--- config.mk ---
export PLATFORM = asap7
export DESIGN_NAME = multi_cycle_ctrl_flat
export DESIGN_NICKNAME = d
export VERILOG_FILES = /design/src/rtl/multi_cycle_ctrl_pkg.sv /design/src/rtl/multi_cycle_ctrl_if.sv /design/src/rtl/multi_cycle_ctrl_instret_cnt.sv /design/src/rtl/multi_cycle_ctrl.sv /design/src/flat_wrapper.sv
export SDC_FILE = /design/constraint.sdc
export NUM_CORES = 1
export LEC_CHECK = 0
export BUFFER_PORTS_ARGS = -buffer_cell BUFx2_ASAP7_75t_R
export CAP_MARGIN = 5
export CELL_PAD_IN_SITES_DETAIL_PLACEMENT = 0
export CELL_PAD_IN_SITES_GLOBAL_PLACEMENT = 2
export CORE_UTILIZATION = 32
export CORNER = BC
export CTS_BUF_LIST = BUFx8_ASAP7_75t_R
export DETAILED_ROUTE_END_ITERATION = 10
export PLACE_DENSITY_LB_ADDON = 0.3
export SYNTH_ARGS = -nofsm -noshare
export SYNTH_HDL_FRONTEND = slang
export SYNTH_SLANG_ARGS = --single-unit
--- constraint.sdc ---
# times in ps, capacitances in fF
create_clock -name clk -period 325 [get_ports clk]
set_input_delay 32.5 -clock clk [delete_from_list [all_inputs] [get_ports clk]]
set_output_delay 32.5 -clock clk [all_outputs]
set_load 1 [all_outputs]
--- src/rtl/multi_cycle_ctrl_pkg.sv ---
// rtl/multi_cycle_ctrl_pkg.sv - opcode, state, pc_src and halt-cause codes for multi_cycle_ctrl
package multi_cycle_ctrl_pkg;

   localparam logic [6:0] OP_R      = 7'b0110011;
   localparam logic [6:0] OP_I      = 7'b0010011;
   localparam logic [6:0] OP_L      = 7'b0000011;
   localparam logic [6:0] OP_S      = 7'b0100011;
   localparam logic [6:0] OP_B      = 7'b1100011;
   localparam logic [6:0] OP_JAL    = 7'b1101111;
   localparam logic [6:0] OP_JALR   = 7'b1100111;
   localparam logic [6:0] OP_LUI    = 7'b0110111;
   localparam logic [6:0] OP_AUIPC  = 7'b0010111;
   localparam logic [6:0] OP_SYSTEM = 7'b1110011;

   typedef enum logic [2:0] {
      ST_FETCH  = 3'd0,
      ST_DECODE = 3'd1,
      ST_EXEC   = 3'd2,
      ST_MEM    = 3'd3,
      ST_WB     = 3'd4,
      ST_HALT   = 3'd5
   } state_t;

   localparam logic [1:0] PCS_SEQ  = 2'd0;
   localparam logic [1:0] PCS_BR   = 2'd1;
   localparam logic [1:0] PCS_JAL  = 2'd2;
   localparam logic [1:0] PCS_JALR = 2'd3;

   localparam logic [1:0] HC_NONE    = 2'd0;
   localparam logic [1:0] HC_ECALL   = 2'd1;
   localparam logic [1:0] HC_EBREAK  = 2'd2;
   localparam logic [1:0] HC_ILLEGAL = 2'd3;

   // SYSTEM is deliberately absent: it is handled as a halt, not executed
   function automatic logic is_rv32i_op(input logic [6:0] op);
      case (op)
         OP_R, OP_I, OP_L, OP_S, OP_B, OP_JAL, OP_JALR, OP_LUI, OP_AUIPC: return 1'b1;
         default: return 1'b0;
      endcase
   endfunction

endpackage

--- src/rtl/multi_cycle_ctrl_if.sv ---
// rtl/multi_cycle_ctrl_if.sv - decoder/memory handshake and strobe bundle for multi_cycle_ctrl
interface multi_cycle_ctrl_if #(parameter int CNT_W = 32) ();
   logic [6:0]       op;
   logic             sys_bit;
   logic             illegal;
   logic             br_taken;
   logic             imem_ready;
   logic             dmem_ready;
   logic             imem_req;
   logic             ir_we;
   logic             id_en;
   logic             ex_en;
   logic             dmem_req;
   logic             dmem_we;
   logic             rf_we;
   logic             pc_we;
   logic [1:0]       pc_src;
   logic [31:0]      pc_reset_val;
   logic             halted;
   logic [1:0]       halt_cause;
   logic [CNT_W-1:0] instret;
   logic [2:0]       state;

   modport master (
      output op, sys_bit, illegal, br_taken, imem_ready, dmem_ready,
      input  imem_req, ir_we, id_en, ex_en, dmem_req, dmem_we, rf_we, pc_we, pc_src,
             pc_reset_val, halted, halt_cause, instret, state
   );

   modport slave (
      input  op, sys_bit, illegal, br_taken, imem_ready, dmem_ready,
      output imem_req, ir_we, id_en, ex_en, dmem_req, dmem_we, rf_we, pc_we, pc_src,
             pc_reset_val, halted, halt_cause, instret, state
   );
endinterface

--- src/rtl/multi_cycle_ctrl_instret_cnt.sv ---
// rtl/multi_cycle_ctrl_instret_cnt.sv - wrapping retired-instruction counter with increment enable
module multi_cycle_ctrl_instret_cnt #(
   parameter int CNT_W = 32
) (
   input  logic             clk,
   input  logic             rst_n,
   input  logic             i_en,
   output logic [CNT_W-1:0] o_count
);
   localparam logic [CNT_W-1:0] ONE = {{(CNT_W-1){1'b0}}, 1'b1};

   logic [CNT_W-1:0] r_count;

   always_ff @(posedge clk) begin
      if (!rst_n)
         r_count <= '0;
      else if (i_en)
         r_count <= r_count + ONE;
   end

   assign o_count = r_count;
endmodule

--- src/rtl/multi_cycle_ctrl.sv ---
// rtl/multi_cycle_ctrl.sv - FETCH/DECODE/EXEC/MEM/WB sequencer for the multi-cycle RV32I core
module multi_cycle_ctrl
   import multi_cycle_ctrl_pkg::*;
#(
   parameter logic [31:0] RESET_PC = 32'h0000_0000,
   parameter int          CNT_W    = 32
) (
   input  logic              clk,
   input  logic              rst_n,
   multi_cycle_ctrl_if.slave bus
);
   state_t           r_state;
   logic [6:0]       r_op_q;
   logic [1:0]       r_halt_cause;
   logic             w_imem_req, w_ir_we, w_id_en, w_ex_en;
   logic             w_dmem_req, w_dmem_we, w_rf_we, w_pc_we, w_inc;
   logic [1:0]       w_pc_src;
   logic [CNT_W-1:0] w_instret;

   always_ff @(posedge clk) begin
      if (!rst_n) begin
         r_state      <= ST_FETCH;
         r_op_q       <= '0;
         r_halt_cause <= HC_NONE;
      end else begin
         case (r_state)
            ST_FETCH:  if (bus.imem_ready) r_state <= ST_DECODE;
            ST_DECODE: begin
               r_op_q <= bus.op;
               if (bus.op == OP_SYSTEM) begin
                  r_state      <= ST_HALT;
                  r_halt_cause <= bus.sys_bit ? HC_EBREAK : HC_ECALL;
               end else if (bus.illegal || !is_rv32i_op(bus.op)) begin
                  r_state      <= ST_HALT;
                  r_halt_cause <= HC_ILLEGAL;
               end else begin
                  r_state <= ST_EXEC;
               end
            end
            ST_EXEC: begin
               if (r_op_q == OP_L || r_op_q == OP_S) r_state <= ST_MEM;
               else if (r_op_q == OP_B)              r_state <= ST_FETCH;
               else                                  r_state <= ST_WB;
            end
            ST_MEM:  if (bus.dmem_ready) r_state <= (r_op_q == OP_S) ? ST_FETCH : ST_WB;
            ST_WB:   r_state <= ST_FETCH;
            ST_HALT: r_state <= ST_HALT;
            default: r_state <= ST_FETCH;
         endcase
      end
   end

   // Strobes are masked while rst_n is low so a reset mid-access never issues a write
   always_comb begin
      w_imem_req = 1'b0;
      w_ir_we    = 1'b0;
      w_id_en    = 1'b0;
      w_ex_en    = 1'b0;
      w_dmem_req = 1'b0;
      w_dmem_we  = 1'b0;
      w_rf_we    = 1'b0;
      w_pc_we    = 1'b0;
      w_pc_src   = PCS_SEQ;
      w_inc      = 1'b0;
      if (rst_n) begin
         case (r_state)
            ST_FETCH: begin
               w_imem_req = 1'b1;
               w_ir_we    = bus.imem_ready;
            end
            ST_DECODE: w_id_en = 1'b1;
            ST_EXEC: begin
               w_ex_en = 1'b1;
               if (r_op_q == OP_B) begin
                  w_pc_we  = 1'b1;
                  w_pc_src = bus.br_taken ? PCS_BR : PCS_SEQ;
                  w_inc    = 1'b1;
               end
            end
            ST_MEM: begin
               w_dmem_req = 1'b1;
               w_dmem_we  = (r_op_q == OP_S);
               if (bus.dmem_ready && r_op_q == OP_S) begin
                  w_pc_we = 1'b1;
                  w_inc   = 1'b1;
               end
            end
            ST_WB: begin
               w_rf_we = 1'b1;
               w_pc_we = 1'b1;
               w_inc   = 1'b1;
               if (r_op_q == OP_JAL)       w_pc_src = PCS_JAL;
               else if (r_op_q == OP_JALR) w_pc_src = PCS_JALR;
            end
            default: ;
         endcase
      end
   end

   multi_cycle_ctrl_instret_cnt #(.CNT_W(CNT_W)) u_instret (
      .clk     (clk),
      .rst_n   (rst_n),
      .i_en    (w_inc),
      .o_count (w_instret)
   );

   assign bus.imem_req     = w_imem_req;
   assign bus.ir_we        = w_ir_we;
   assign bus.id_en        = w_id_en;
   assign bus.ex_en        = w_ex_en;
   assign bus.dmem_req     = w_dmem_req;
   assign bus.dmem_we      = w_dmem_we;
   assign bus.rf_we        = w_rf_we;
   assign bus.pc_we        = w_pc_we;
   assign bus.pc_src       = w_pc_src;
   assign bus.pc_reset_val = RESET_PC;
   assign bus.halted       = (r_state == ST_HALT);
   assign bus.halt_cause   = r_halt_cause;
   assign bus.instret      = w_instret;
   assign bus.state        = r_state;
endmodule

--- src/flat_wrapper.sv ---
// flat-port wrapper written by rule: the top's interface ports become plain ports
module multi_cycle_ctrl_flat import multi_cycle_ctrl_pkg::*;
#(
   parameter logic [31:0] RESET_PC = 32'h0000_0000,
   parameter int          CNT_W    = 32
)
  (clk, rst_n, bus_op, bus_sys_bit, bus_illegal, bus_br_taken, bus_imem_ready, bus_dmem_ready, bus_imem_req, bus_ir_we, bus_id_en, bus_ex_en, bus_dmem_req, bus_dmem_we, bus_rf_we, bus_pc_we, bus_pc_src, bus_pc_reset_val, bus_halted, bus_halt_cause, bus_instret, bus_state);
  multi_cycle_ctrl_if #(.CNT_W(CNT_W)) bus_i ();
  input  logic clk;
  input  logic rst_n;
  input wire logic [$bits(bus_i.op)-1:0] bus_op;
  input wire logic [$bits(bus_i.sys_bit)-1:0] bus_sys_bit;
  input wire logic [$bits(bus_i.illegal)-1:0] bus_illegal;
  input wire logic [$bits(bus_i.br_taken)-1:0] bus_br_taken;
  input wire logic [$bits(bus_i.imem_ready)-1:0] bus_imem_ready;
  input wire logic [$bits(bus_i.dmem_ready)-1:0] bus_dmem_ready;
  output wire logic [$bits(bus_i.imem_req)-1:0] bus_imem_req;
  output wire logic [$bits(bus_i.ir_we)-1:0] bus_ir_we;
  output wire logic [$bits(bus_i.id_en)-1:0] bus_id_en;
  output wire logic [$bits(bus_i.ex_en)-1:0] bus_ex_en;
  output wire logic [$bits(bus_i.dmem_req)-1:0] bus_dmem_req;
  output wire logic [$bits(bus_i.dmem_we)-1:0] bus_dmem_we;
  output wire logic [$bits(bus_i.rf_we)-1:0] bus_rf_we;
  output wire logic [$bits(bus_i.pc_we)-1:0] bus_pc_we;
  output wire logic [$bits(bus_i.pc_src)-1:0] bus_pc_src;
  output wire logic [$bits(bus_i.pc_reset_val)-1:0] bus_pc_reset_val;
  output wire logic [$bits(bus_i.halted)-1:0] bus_halted;
  output wire logic [$bits(bus_i.halt_cause)-1:0] bus_halt_cause;
  output wire logic [$bits(bus_i.instret)-1:0] bus_instret;
  output wire logic [$bits(bus_i.state)-1:0] bus_state;
  assign bus_i.op = bus_op;
  assign bus_i.sys_bit = bus_sys_bit;
  assign bus_i.illegal = bus_illegal;
  assign bus_i.br_taken = bus_br_taken;
  assign bus_i.imem_ready = bus_imem_ready;
  assign bus_i.dmem_ready = bus_dmem_ready;
  assign bus_imem_req = bus_i.imem_req;
  assign bus_ir_we = bus_i.ir_we;
  assign bus_id_en = bus_i.id_en;
  assign bus_ex_en = bus_i.ex_en;
  assign bus_dmem_req = bus_i.dmem_req;
  assign bus_dmem_we = bus_i.dmem_we;
  assign bus_rf_we = bus_i.rf_we;
  assign bus_pc_we = bus_i.pc_we;
  assign bus_pc_src = bus_i.pc_src;
  assign bus_pc_reset_val = bus_i.pc_reset_val;
  assign bus_halted = bus_i.halted;
  assign bus_halt_cause = bus_i.halt_cause;
  assign bus_instret = bus_i.instret;
  assign bus_state = bus_i.state;
  multi_cycle_ctrl #(.RESET_PC(RESET_PC), .CNT_W(CNT_W)) u_core (.clk(clk), .rst_n(rst_n), .bus(bus_i));
endmodule
# Word level (Yosys, flattened, before mapping)
# Index checks and enable logic that the tools add are counted.
# classes
add_sub_neg,1
n_eq_ne,22
muxes,39
n_reduce_logical,9
# ops
operator,count
$eq 7x7->1 const B,7
$add 32x1->32 const B,1
$eq 7x6->1 const B,4
$mux 1,22
$mux 3,7
$pmux 3 s5,1
$eq 7x2->1 const B,2
$eq 7x5->1 const B,2
$mux 2,7
$reduce_or 9->1,1
$eq 3x2->1 const B,2
$eq 3x3->1 const B,2
$ne 2x2->1 const B,2
$pmux 2 s2,1
$reduce_and 2->1,2
$eq 3x1->1 const B,1
$logic_not 3->1,1
$pmux 1 s3,1
$logic_or 1x1->1,2
$reduce_bool 2->1,1
$logic_and 1x1->1,1
$logic_not 1->1,1
# word_totals
regBits,44
output_inout_bits,80
wordCells,75

# Depth between registers and ports, before layout
# Gate-level depths: netlist of the first run.
# logic_depth
ltp_word,11
mapped_depth,9

# Modules after synthesis
# A second synthesis of the first run with hierarchy kept.
# hier_totals
hier_cells,317
area_unflattened_um2,38.025
# by_module_without_submodules
mod,n_inst,cells_each,area_per_inst_um2,seq_area_each_um2
multi_cycle_ctrl_instret_cnt,1,189,24.115,9.331
multi_cycle_ctrl,1,128,13.909,3.499

# Worst setup path before layout of the first run
# Ideal clock, no wire load.
# synth_path
path_kind,register to register
start,register u_core.u_instret.r_count[5] (netlist: u_core.u_instret.o_count[5])
end,register u_core.u_instret.r_count[29] (netlist: u_core.u_instret.o_count[29])
arrival_time_ps,235.9
slack_ps,83.5
stages_incl_launch_ff,9
path_buffers,2
synth_period_minus_slack_ps,241.5
path_cell_list,DFFHQNx1 -> BUFx6f -> OR4x2 -> OR3x2 -> OR4x1 -> AO21x1 -> BUFx6f -> OR5x1 -> AND3x2
# synth_via
elab_chain_len,1
# synth_lines
element,line,text
start: declaration,multi_cycle_ctrl_instret_cnt.sv:12,logic [CNT_W-1:0] r_count;
start signal: assignment,multi_cycle_ctrl_instret_cnt.sv:18,r_count <= r_count + ONE;
$add 32x1->32,multi_cycle_ctrl_instret_cnt.sv:18,
# Every way passes these cells.
# A chain may end at the register's enable or synchronous reset.

# Final worst setup path of the first run
# Same ends and word-level chain as after synthesis.

==> flow_metrics.env, run 1 <==
export IMPL_crit_type="flop to flop"
export IMPL_netSwitchingFraction_pct=28.66
export IMPL_grt_max_degree=50
export IMPL_share_clk_of_total_power_pct=28.6
export IMPL_power_density_mw_per_mm2=10990
export IMPL_number_of_global_route_vias_before_repair=2742
export IMPL_placement_rows=40
export IMPL_grt_pass1_wl_um=1253
export IMPL_clock_sinks=44
export IMPL_netlist_area_leader_share_pct=32.93
export IMPL_cts_htree_levels=2
export IMPL_fp_dieArea_um2=169.9
export IMPL_groute_usage_overall_pct=5.718
export IMPL_drc_errors=0
export IMPL_fin_worst_hold_slack_ps=16.38
export IMPL_crit_path_top_delay_cell="DFFHQNx1"
export IMPL_crit_chain="OR4x2, OR3x2, OR4x1, AO21x1, OR5x1, AND3x2"
export IMPL_synth_top_flop_cell="DFFHQNx1"
export IMPL_critical_path_arrival_ps=297
export IMPL_clk_insertion_delay_late_ps=37
export IMPL_synthesis_instances=333
export IMPL_stage_delay_of_the_slowest_cell_on_the_critical_path_ps=55
export IMPL_overflow=0
export IMPL_clk_pin_slew_worst_paths_ps=12
export IMPL_drt_first_pass_iters=2
export IMPL_p_total_uw=491.1
export IMPL_final_core_util_pct=37.76
export IMPL_power_report_internal_total_uw=350.3
export IMPL_routabilityCongestion=0.5169
export IMPL_start_util_pct=32.91
export IMPL_cts_buffer_depth=2
export IMPL_num_io_pins=94
export IMPL_outcome="completed"
export IMPL_post_drt_via_cell_ratio=6.100
export IMPL_synthTopCellsByCount="46 x INVx1, 44 x DFFHQNx1, 41 x BUFx2"
export IMPL_period_share_pct=80.71
export IMPL_synth_yosys_seq_area_share_pct=32.93
export IMPL_timing_critical_path_fanout_max=10
export IMPL_yosysMostFrequentCell="INVx1"
export IMPL_final_period_minus_worst_setup_slack_ps=262.3
export IMPL_final_max_tran_viols=0
export IMPL_die_w_um=13.03
export IMPL_report_final_setup_viol=0
export IMPL_core_area_um2=118.4
export IMPL_synth_area_leader_cell="DFFHQNx1"
export IMPL_tritoncts="built"
export IMPL_synth_top_cells_by_area="DFFHQNx1 33%, BUFx2 7.7%, OAI21x1 6.3%"
export IMPL_n_antenna_cell=0
export IMPL_syn_to_final_growth_pct=14.74
export IMPL_cts_buffers=5
export IMPL_number_of_synthesis_warnings=1
export IMPL_leakage_nw=26.40
export IMPL_chipHeight_um=13.03
export IMPL_layout_area_seq_um2=12.83
export IMPL_avgRoutedWirePerCell_um=1.682
export IMPL_post_cts_hold_buffer_count=0
export IMPL_cts_resized=0
export IMPL_wire_length_after_detailed_routing_um=787
export IMPL_cp_required_ps=360
export IMPL_multi_input_comb_area_um2=20.62
export IMPL_worst_slew_pin_transition_ps=107.5
export IMPL_preCtsSetupSlack_ps=61.51
export IMPL_timing_critical_path_to_type="flop"
export IMPL_worst_hold_path_type="primary input to flop"
export IMPL_final_layout_size_suffix_gt1_share_pct=34.02
export IMPL_hold_violations=0
export IMPL_clock_skew_final_ps=2.027
export IMPL_max_freq_mhz=3812
export IMPL_synthesis_area_um2=38.96
export IMPL_async_reset_ff_share_pct=0
export IMPL_max_cap_viol=0
export IMPL_num_vias=2855
export IMPL_seq_power_share_pct=49.1
export IMPL_critical_path_startpoint_type="flop"
export IMPL_synth_seq_cells=44
export IMPL_syn_avg_cell_area_um2=0.1170
export IMPL_combPwrFrac_pct=22.3
export IMPL_cts_root_buffer="BUFx8"
export IMPL_rsz0062_at_grt="false"
export IMPL_yosysUniqueCellTypes=32
export IMPL_hpwl_um=621.2
export IMPL_final_critical_path_setup_slack_ps=62.70
export IMPL_io_buffers=61
export IMPL_timing_setup_tns_ps=0
export IMPL_ir_drop_mv=4.085
export IMPL_detail_route_antenna_nets=0
export IMPL_post_cts_setup_buffer_count=0
export IMPL_power_switching_uw=140.7
export IMPL_fillers=658
export IMPL_max_slew_margin_rel_pct=66.41
export IMPL_finalNetCount=402
export IMPL_drt_iter0_drc=80
[final cells by class]
| type | instances | area share [%] |
|---|---|---|
| clock inverters | 2 | 0.2283 |
| inverters | 46 | 4.501 |
| tie cells | 32 | 3.131 |
| flip-flops and latches | 44 | 28.70 |
| repair buffers | 62 | 10.14 |
| multi-input cells | 197 | 46.12 |
| clock buffers | 5 | 1.957 |
| well taps | 80 | 5.219 |
[kinds of logic (layout without fill, tap and decap cells)]
kind of cell	Yosys count	after routing	synth area share, %
DFF	44	44	32.93
AOI/OAI and AO/OA	74	74	22.87
xor gates and xnor gates	4	4	1.647
other	1	32	0.1123
buffers and inverters	91	115	14.03
and+or+nand+nor	119	119	28.41
[power groups by stage]
stage / Clock (mW) / Combinational (mW) / Sequential [mW]
2_1_floorplan: 0 / 0.100 / 0.244
4_1_cts: 0.142 / 0.110 / 0.241
6_report: 0.140 / 0.110 / 0.241
5_1_grt: 0.150 / 0.116 / 0.242
3_5_place_dp: 0 / 0.110 / 0.248
3_3_place_gp: 0 / 0.110 / 0.248
[stage by stage]
stage	area, um2	cells
final	44.70	468
after global routing	44.70	468
after CTS	44.70	468
after detailed placement	43.73	461
after global placement	43.73	461
after floorplan	40.31	364
[placed cells by master, fill, tap and decap left out, drive strengths merged, types with 6 or more instances in the layout]
cell type | netlist | layout
OR2 | 9 | 9
DFFHQN | 44 | 44
AOI21 | 7 | 7
NOR2 | 8 | 8
TIELO | 1 | 32
OR3 | 27 | 27
INV | 46 | 48
AND2 | 16 | 16
OAI21 | 21 | 21
BUF | 45 | 67
AND3 | 24 | 24
OA211 | 15 | 15
OR4 | 6 | 6
OR5 | 6 | 6
AO21 | 10 | 10
NAND2 | 14 | 14
OA21 | 11 | 11
[critical path: cells and delay by family, from the launching register on]
family	cells	cell delay, ps
AO/OA/AOI/OAI	1	39
AND/OR/NAND/NOR	5	163
flip-flops	1	55
[registers in the layout, summed over array words and instances (netlist names)]
| register | cells |
|---|---|
| u_core.bus.halt_cause | 2 |
| u_core.bus.state | 3 |
| u_core.r_op_q | 7 |
| u_core.u_instret.o_count | 32 |
[path summary, 6_finish.rpt]
kind	start	endpoint	slack, ps	depth (start not counted)
max	u_core.u_instret.o_count[5]	u_core.u_instret.o_count[29]	63	6
min	bus_sys_bit	u_core.bus.halt_cause[0]	16	3
max reg2reg	u_core.u_instret.o_count[5]	u_core.u_instret.o_count[29]	63	6
min reg2reg	u_core.bus.halt_cause[1]	u_core.bus.halt_cause[1]	42	1
[routing by layer]
layer	up-vias	GRT usage, %	wire [um]
M7	-	0	0
M6	0	0	0
M5	0	2.115	43
M4	53	3.262	81
M3	149	10.12	332
M2	1472	12.80	330
M1	1181	-	-
Power figures use the tool's default switching activity.
==> inputs of run 2 (changes only) <==
Clock period 325 ps to 253 ps, I/O delays scaled along.
==> run 2 against run 1 <==
  * Non-clock buffer count up 14
  * Register-to-register slack got worse by 45 ps
  * Wire length grew 3.0%
  * Cell count rose by 3.0%
  * Critical path type is now flop to output port
  * Sequential share of layout area fell by 0.77 points
  * Largest power group unchanged
==> flow_metrics.env, run 2 (same netlist as run 1, synthesis figures left out) <==
export IMPL_crit_type="flop to output port"
export IMPL_drt_iter0_drc=79
export IMPL_clock_skew_final_ps=2.359
export IMPL_hold_violations=0
export IMPL_core_area_um2=118.4
export IMPL_clock_sinks=44
export IMPL_layout_commonest_cell="BUFx2"
export IMPL_drc_errors=0
export IMPL_number_of_flip_flops_under_the_largest_register_name=32
export IMPL_outcome="completed"
export IMPL_report_final_setup_viol=0
export IMPL_max_cap_viol=0
export IMPL_commonest_cells_after_routing_fill_and_taps_aside="61 x BUFx2, 47 x INVx1, 44 x DFFHQNx1, 32 x TIELOx1, 25 x OR3x1"
export IMPL_drt_first_pass_iters=4
export IMPL_fp_dieArea_um2=169.9
export IMPL_avgRoutedWirePerCell_um=1.683
export IMPL_finalNetCount=416
export IMPL_clk_insertion_delay_late_ps=37
export IMPL_stage_delay_of_the_slowest_cell_on_the_critical_path_ps=44
export IMPL_preCtsSetupSlack_ps=16.55
export IMPL_post_drt_via_cell_ratio=6.168
export IMPL_worst_slew_pin_transition_ps=94.86
export IMPL_max_slew_margin_rel_pct=70.36
export IMPL_grt_max_degree=50
export IMPL_whs_endpoint="u_core.bus.halt_cause[0]"
export IMPL_crit_path_top_delay_cell="DFFHQNx1"
export IMPL_critical_path_most_common_cell="AND2x2"
export IMPL_cts_buffer_depth=2
export IMPL_reg2regPathDepth=6
export IMPL_final_critical_path_setup_slack_ps=9.498
export IMPL_num_io_pins=94
export IMPL_rsz0062_at_grt="false"
export IMPL_num_vias=2973
export IMPL_fillers=657
export IMPL_final_layout_size_suffix_gt1_share_pct=36.32
export IMPL_period_share_pct=96.25
export IMPL_overflow=0
export IMPL_n_antenna_cell=0
export IMPL_grt_pass1_wl_um=1281
export IMPL_wire_length_after_detailed_routing_um=811
export IMPL_cp_required_ps=228
export IMPL_r2r_start="u_core.u_instret.o_count[4]"
export IMPL_detail_route_antenna_nets=0
export IMPL_hold_path_startpoint="bus_sys_bit"
export IMPL_io_buffers=61
export IMPL_routabilityCongestion=0.5194
export IMPL_hpwl_um=640
export IMPL_crit_buf_inv=1
export IMPL_min_path_cells=3
export IMPL_groute_usage_overall_pct=5.794
export IMPL_number_of_global_route_vias_before_repair=2824
export IMPL_cts_buffers=5
export IMPL_critical_path_startpoint_type="flop"
export IMPL_final_max_tran_viols=0
export IMPL_regToRegSetupSlack_ps=18
export IMPL_layout_area_seq_um2=12.83
export IMPL_multi_input_comb_area_um2=20.62
export IMPL_regToRegEndpoint="u_core.u_instret.o_count[29]"
export IMPL_power_density_mw_per_mm2=13830
export IMPL_post_cts_setup_buffer_count=0
export IMPL_leakage_nw=28.49
export IMPL_placement_rows=40
export IMPL_ir_drop_mv=5.302
export IMPL_timing_critical_path_fanout_max=9
export IMPL_final_period_minus_worst_setup_slack_ps=243.5
export IMPL_clk_pin_slew_worst_paths_ps=14
export IMPL_start_util_pct=32.91
export IMPL_die_w_um=13.03
export IMPL_timing_setup_tns_ps=0
export IMPL_critical_path_arrival_ps=218
export IMPL_timing_critical_path_to_type="output port"
export IMPL_cts_htree_levels=2
export IMPL_cts_root_buffer="BUFx8"
export IMPL_tritoncts="built"
export IMPL_chipHeight_um=13.03
export IMPL_crit_chain="AND2x2, AND5x1, AOI21x1, NAND2x1, AND2x2, BUFx2"
export IMPL_worst_hold_path_type="primary input to flop"
export IMPL_max_freq_mhz=4107
export IMPL_syn_to_final_growth_pct=17.89
export IMPL_critPathTopFamily="simple AND/OR/NAND/NOR gates"
run 2: changes by cell type in the layout (fill, tap and decap cells not counted), sizes merged:
cell | previous run | this run
BUF | 67 | 81
run 2: per-stage QoR:
step | utilization, % | power [mW] | cells | cell area (um2) | hold WS [ps]
final | 38.79 | 0.6350 | 482 | 45.93 | 9.219
after global routing | 38.79 | 0.6552 | 482 | 45.93 | 8.962
after CTS | 38.79 | 0.6392 | 482 | 45.93 | 8.803
after detailed placement | 37.97 | 0.4631 | 475 | 44.95 | 42.16
after global placement | 37.97 | 0.4633 | 475 | 44.95 | 41.05
after floorplan | - | 0.4429 | 364 | 40.31 | 35.22
run 2: how the worst max path moves through the flow:
stage	start	to	slack [ps]	cells after the start
floorplan	u_core.u_instret.o_count[5]	u_core.u_instret.o_count[29]	11	8
detailed placement	u_core.u_instret.o_count[4]	u_core.u_instret.o_count[17]	17	6
global placement	u_core.u_instret.o_count[4]	u_core.u_instret.o_count[17]	19	6
finish	u_core.r_op_q[3]	bus_pc_we	9	6
global route	u_core.r_op_q[3]	bus_pc_we	3	6
CTS	u_core.r_op_q[3]	bus_pc_we	7	6
run 2: tightest hold or removal path, stage by stage:
cell	delay, ps
BUFx2	11
AO21x1	14
AOI21x1	7
run 2: repair_timing:
action | in CTS | in global routing
setup endpoints to repair | 0 | 1
gates resized for setup | 0 | 0
hold buffers | 0 | 0
run 2: power by group:
part	switching, mW	internal [mW]
Sequential	0.0165	0.293
Combinational	0.0782	0.0677
Clock	0.0879	0.0920
run 2: final cells by class:
class	count	share of cell area, %
timing repair buffer	76	12.54
clock buffer	5	1.905
sequential	44	27.94
multi-input combinational	197	44.89
tie	32	3.048
tap	80	5.079
inverter	46	4.381
clock inverter	2	0.2222
run 2: layer usage:
metal  wire [um]  part of all wire [%]  track usage, %
M2           327                    40           13.12
M3           352                    43           10.72
M4            92                    11           2.952
M5            37                   4.6           1.721
M6             0                     0               0
M7             0                     0               0
==> inputs of run 3 (changes only) <==
Settings changed: GPL_ROUTABILITY_DRIVEN set to 0, GPL_TIMING_DRIVEN set to 0, RECOVER_POWER set to 25.
==> run 3 against run 2 <==
  * Maximum frequency fell by 1.9%
  * Sequential share of layout area down 1.5 points
  * Clock power rose by 12%
  * Setup slack got worse by 4.7 ps
  * Cell count rose by 7.1%
  * Utilization is 2.2 points higher
  * Via count increased by 1.8%
  * Sequential power hardly changed
  * Worst hold slack worse by 1.3 ps
  * Critical endpoint is now u_core.u_instret.o_count[29]
  * Global-route usage grew 0.19 points
  * Register-to-register slack got worse by 13 ps
  * Non-clock buffer count up 33
==> flow_metrics.env, run 3 (same netlist as run 1, synthesis figures left out) <==
export IMPL_finalNetCount=449
export IMPL_max_slew_margin_rel_pct=80.58
export IMPL_clk_pin_slew_worst_paths_ps=13
export IMPL_critical_path_startpoint="u_core.u_instret.o_count[5]"
export IMPL_worst_hold_path_type="primary input to flop"
export IMPL_max_freq_mhz=4029
export IMPL_power_density_mw_per_mm2=13790
export IMPL_placement_rows=40
export IMPL_r2r_start="u_core.u_instret.o_count[5]"
export IMPL_period_share_pct=98.11
export IMPL_regToRegEndpoint="u_core.u_instret.o_count[29]"
export IMPL_reg2regPathDepth=8
export IMPL_max_cap_viol=0
export IMPL_core_area_um2=118.4
export IMPL_number_of_global_route_vias_before_repair=2900
export IMPL_start_util_pct=32.91
export IMPL_avgRoutedWirePerCell_um=1.616
export IMPL_layout_cells_non_filler=516
export IMPL_post_drt_via_cell_ratio=5.868
export IMPL_ir_drop_mv=3.835
export IMPL_final_max_tran_viols=0
export IMPL_p_total_uw=669.7
export IMPL_die_w_um=13.03
export IMPL_hold_violations=0
export IMPL_report_final_setup_viol=0
export IMPL_groute_usage_overall_pct=5.988
export IMPL_clk_insertion_delay_late_ps=37
export IMPL_chipHeight_um=13.03
export IMPL_critical_path_arrival_ps=282
export IMPL_drt_first_pass_iters=3
export IMPL_rsz0062_at_grt="false"
export IMPL_leakage_nw=30.66
export IMPL_timing_critical_path_to_type="flop"
export IMPL_regToRegSetupSlack_ps=5
export IMPL_timing_critical_path_fanout_max=10
export IMPL_final_core_util_pct=41.01
export IMPL_clock_skew_final_ps=2.148
export IMPL_outcome="completed"
export IMPL_worst_slew_pin_transition_ps=62.15
export IMPL_cp_required_ps=286
export IMPL_min_path_cells=3
export IMPL_num_io_pins=94
export IMPL_critical_path_startpoint_type="flop"
export IMPL_placed_cells=505
export IMPL_grt_max_degree=14
export IMPL_endpoint="u_core.u_instret.o_count[29]"
export IMPL_cts_buffers=5
export IMPL_crit_type="flop to flop"
export IMPL_grt_pass1_wl_um=1318
export IMPL_final_period_minus_worst_setup_slack_ps=248.2
export IMPL_post_cts_hold_buffer_count=0
export IMPL_wire_length_after_detailed_routing_um=834
export IMPL_hpwl_um=670.4
export IMPL_clock_sinks=44
export IMPL_fp_dieArea_um2=169.9
export IMPL_cts_htree_levels=2
export IMPL_number_of_flip_flops_under_the_largest_register_name=32
export IMPL_n_antenna_cell=0
export IMPL_timing_setup_tns_ps=0
export IMPL_drc_errors=0
export IMPL_num_vias=3028
export IMPL_syn_to_final_growth_pct=24.62
export IMPL_detail_route_antenna_nets=0
export IMPL_commonest_cells_after_routing_fill_and_taps_aside="102 x BUFx2, 44 x INVx1, 44 x DFFHQNx1, 32 x TIELOx1, 25 x OR3x1"
export IMPL_final_layout_size_suffix_gt1_share_pct=41.97
export IMPL_layout_commonest_cell="BUFx2"
export IMPL_drt_iter0_drc=69
export IMPL_io_buffers=61
export IMPL_cts_root_buffer="BUFx8"
export IMPL_cts_buffer_depth=2
export IMPL_overflow=0
export IMPL_tritoncts="built"
[run 3: cell types whose count changed in the layout (fill, tap and decap cells not counted), sizes merged]
| cell | previous run | this run |
|---|---|---|
| BUF | 81 | 115 |
[run 3: repair_timing]
action | in CTS | in global routing
setup buffers | 0 | 3
gates resized for setup | 0 | 2
setup endpoints to repair | 0 | 2
[run 3: through the flow]
step	hold WS, ps	instance area [um2]	worst slack, ps
global placement	40.85	47.09	2.588
CTS	7.839	48.26	1.022
detailed placement	41.79	47.09	1.883
global route	7.427	48.55	0.04449
finish	7.899	48.55	4.786
floorplan	35.22	40.31	11.45
[run 3: layout make-up]
type / instances / area, um2
Clock inverter: 2 / 0.1166
Sequential cell: 44 / 12.83
Buffer: 45 / 3.455
Tap cell: 80 / 2.333
Inverter: 46 / 2.041
Fill cell: 659 / 69.84
Tie cell: 32 / 1.400
Multi-Input combinational cell: 197 / 20.62
Clock buffer: 6 / 1.050
Timing Repair Buffer: 64 / 4.709
[run 3: per-layer routing]
layer	routed length, um	GRT usage, %	up-vias	part of all wire, %
M5	40	1.992	0	4.8
M1	-	-	1276	-
M7	0	0	-	0
M4	87	2.952	56	10
M6	0	0	0	0
M3	364	11.18	145	44
M2	341	13.35	1551	41
[run 3: how the worst min path moves through the flow]
stage | start | endpoint | slack, ps
finish | bus_sys_bit | u_core.bus.halt_cause[0] | 8
detailed placement | u_core.bus.halt_cause[1] | u_core.bus.halt_cause[1] | 42
floorplan | bus_sys_bit | u_core.bus.halt_cause[0] | 35
global placement | u_core.bus.halt_cause[1] | u_core.bus.halt_cause[1] | 41
CTS | bus_sys_bit | u_core.bus.halt_cause[0] | 8
global route | bus_sys_bit | u_core.bus.halt_cause[0] | 7
[run 3: power by group]
group	internal, mW	switching [mW]	leakage (nW)	total [mW]
clock network	0.110	0.0912	0.978	0.201
logic	0.0784	0.0828	22.5	0.161
registers	0.293	0.0149	7.22	0.307
[run 3: critical path, cell delays in order, from the launching register on]
cell	delay, ps
DFFHQNx1	38
BUFx6f	17
OR4x2	39
OR3x2	33
OR4x1	32
AO21x1	19
BUFx6f	17
OR5x1	33
AND3x2	13
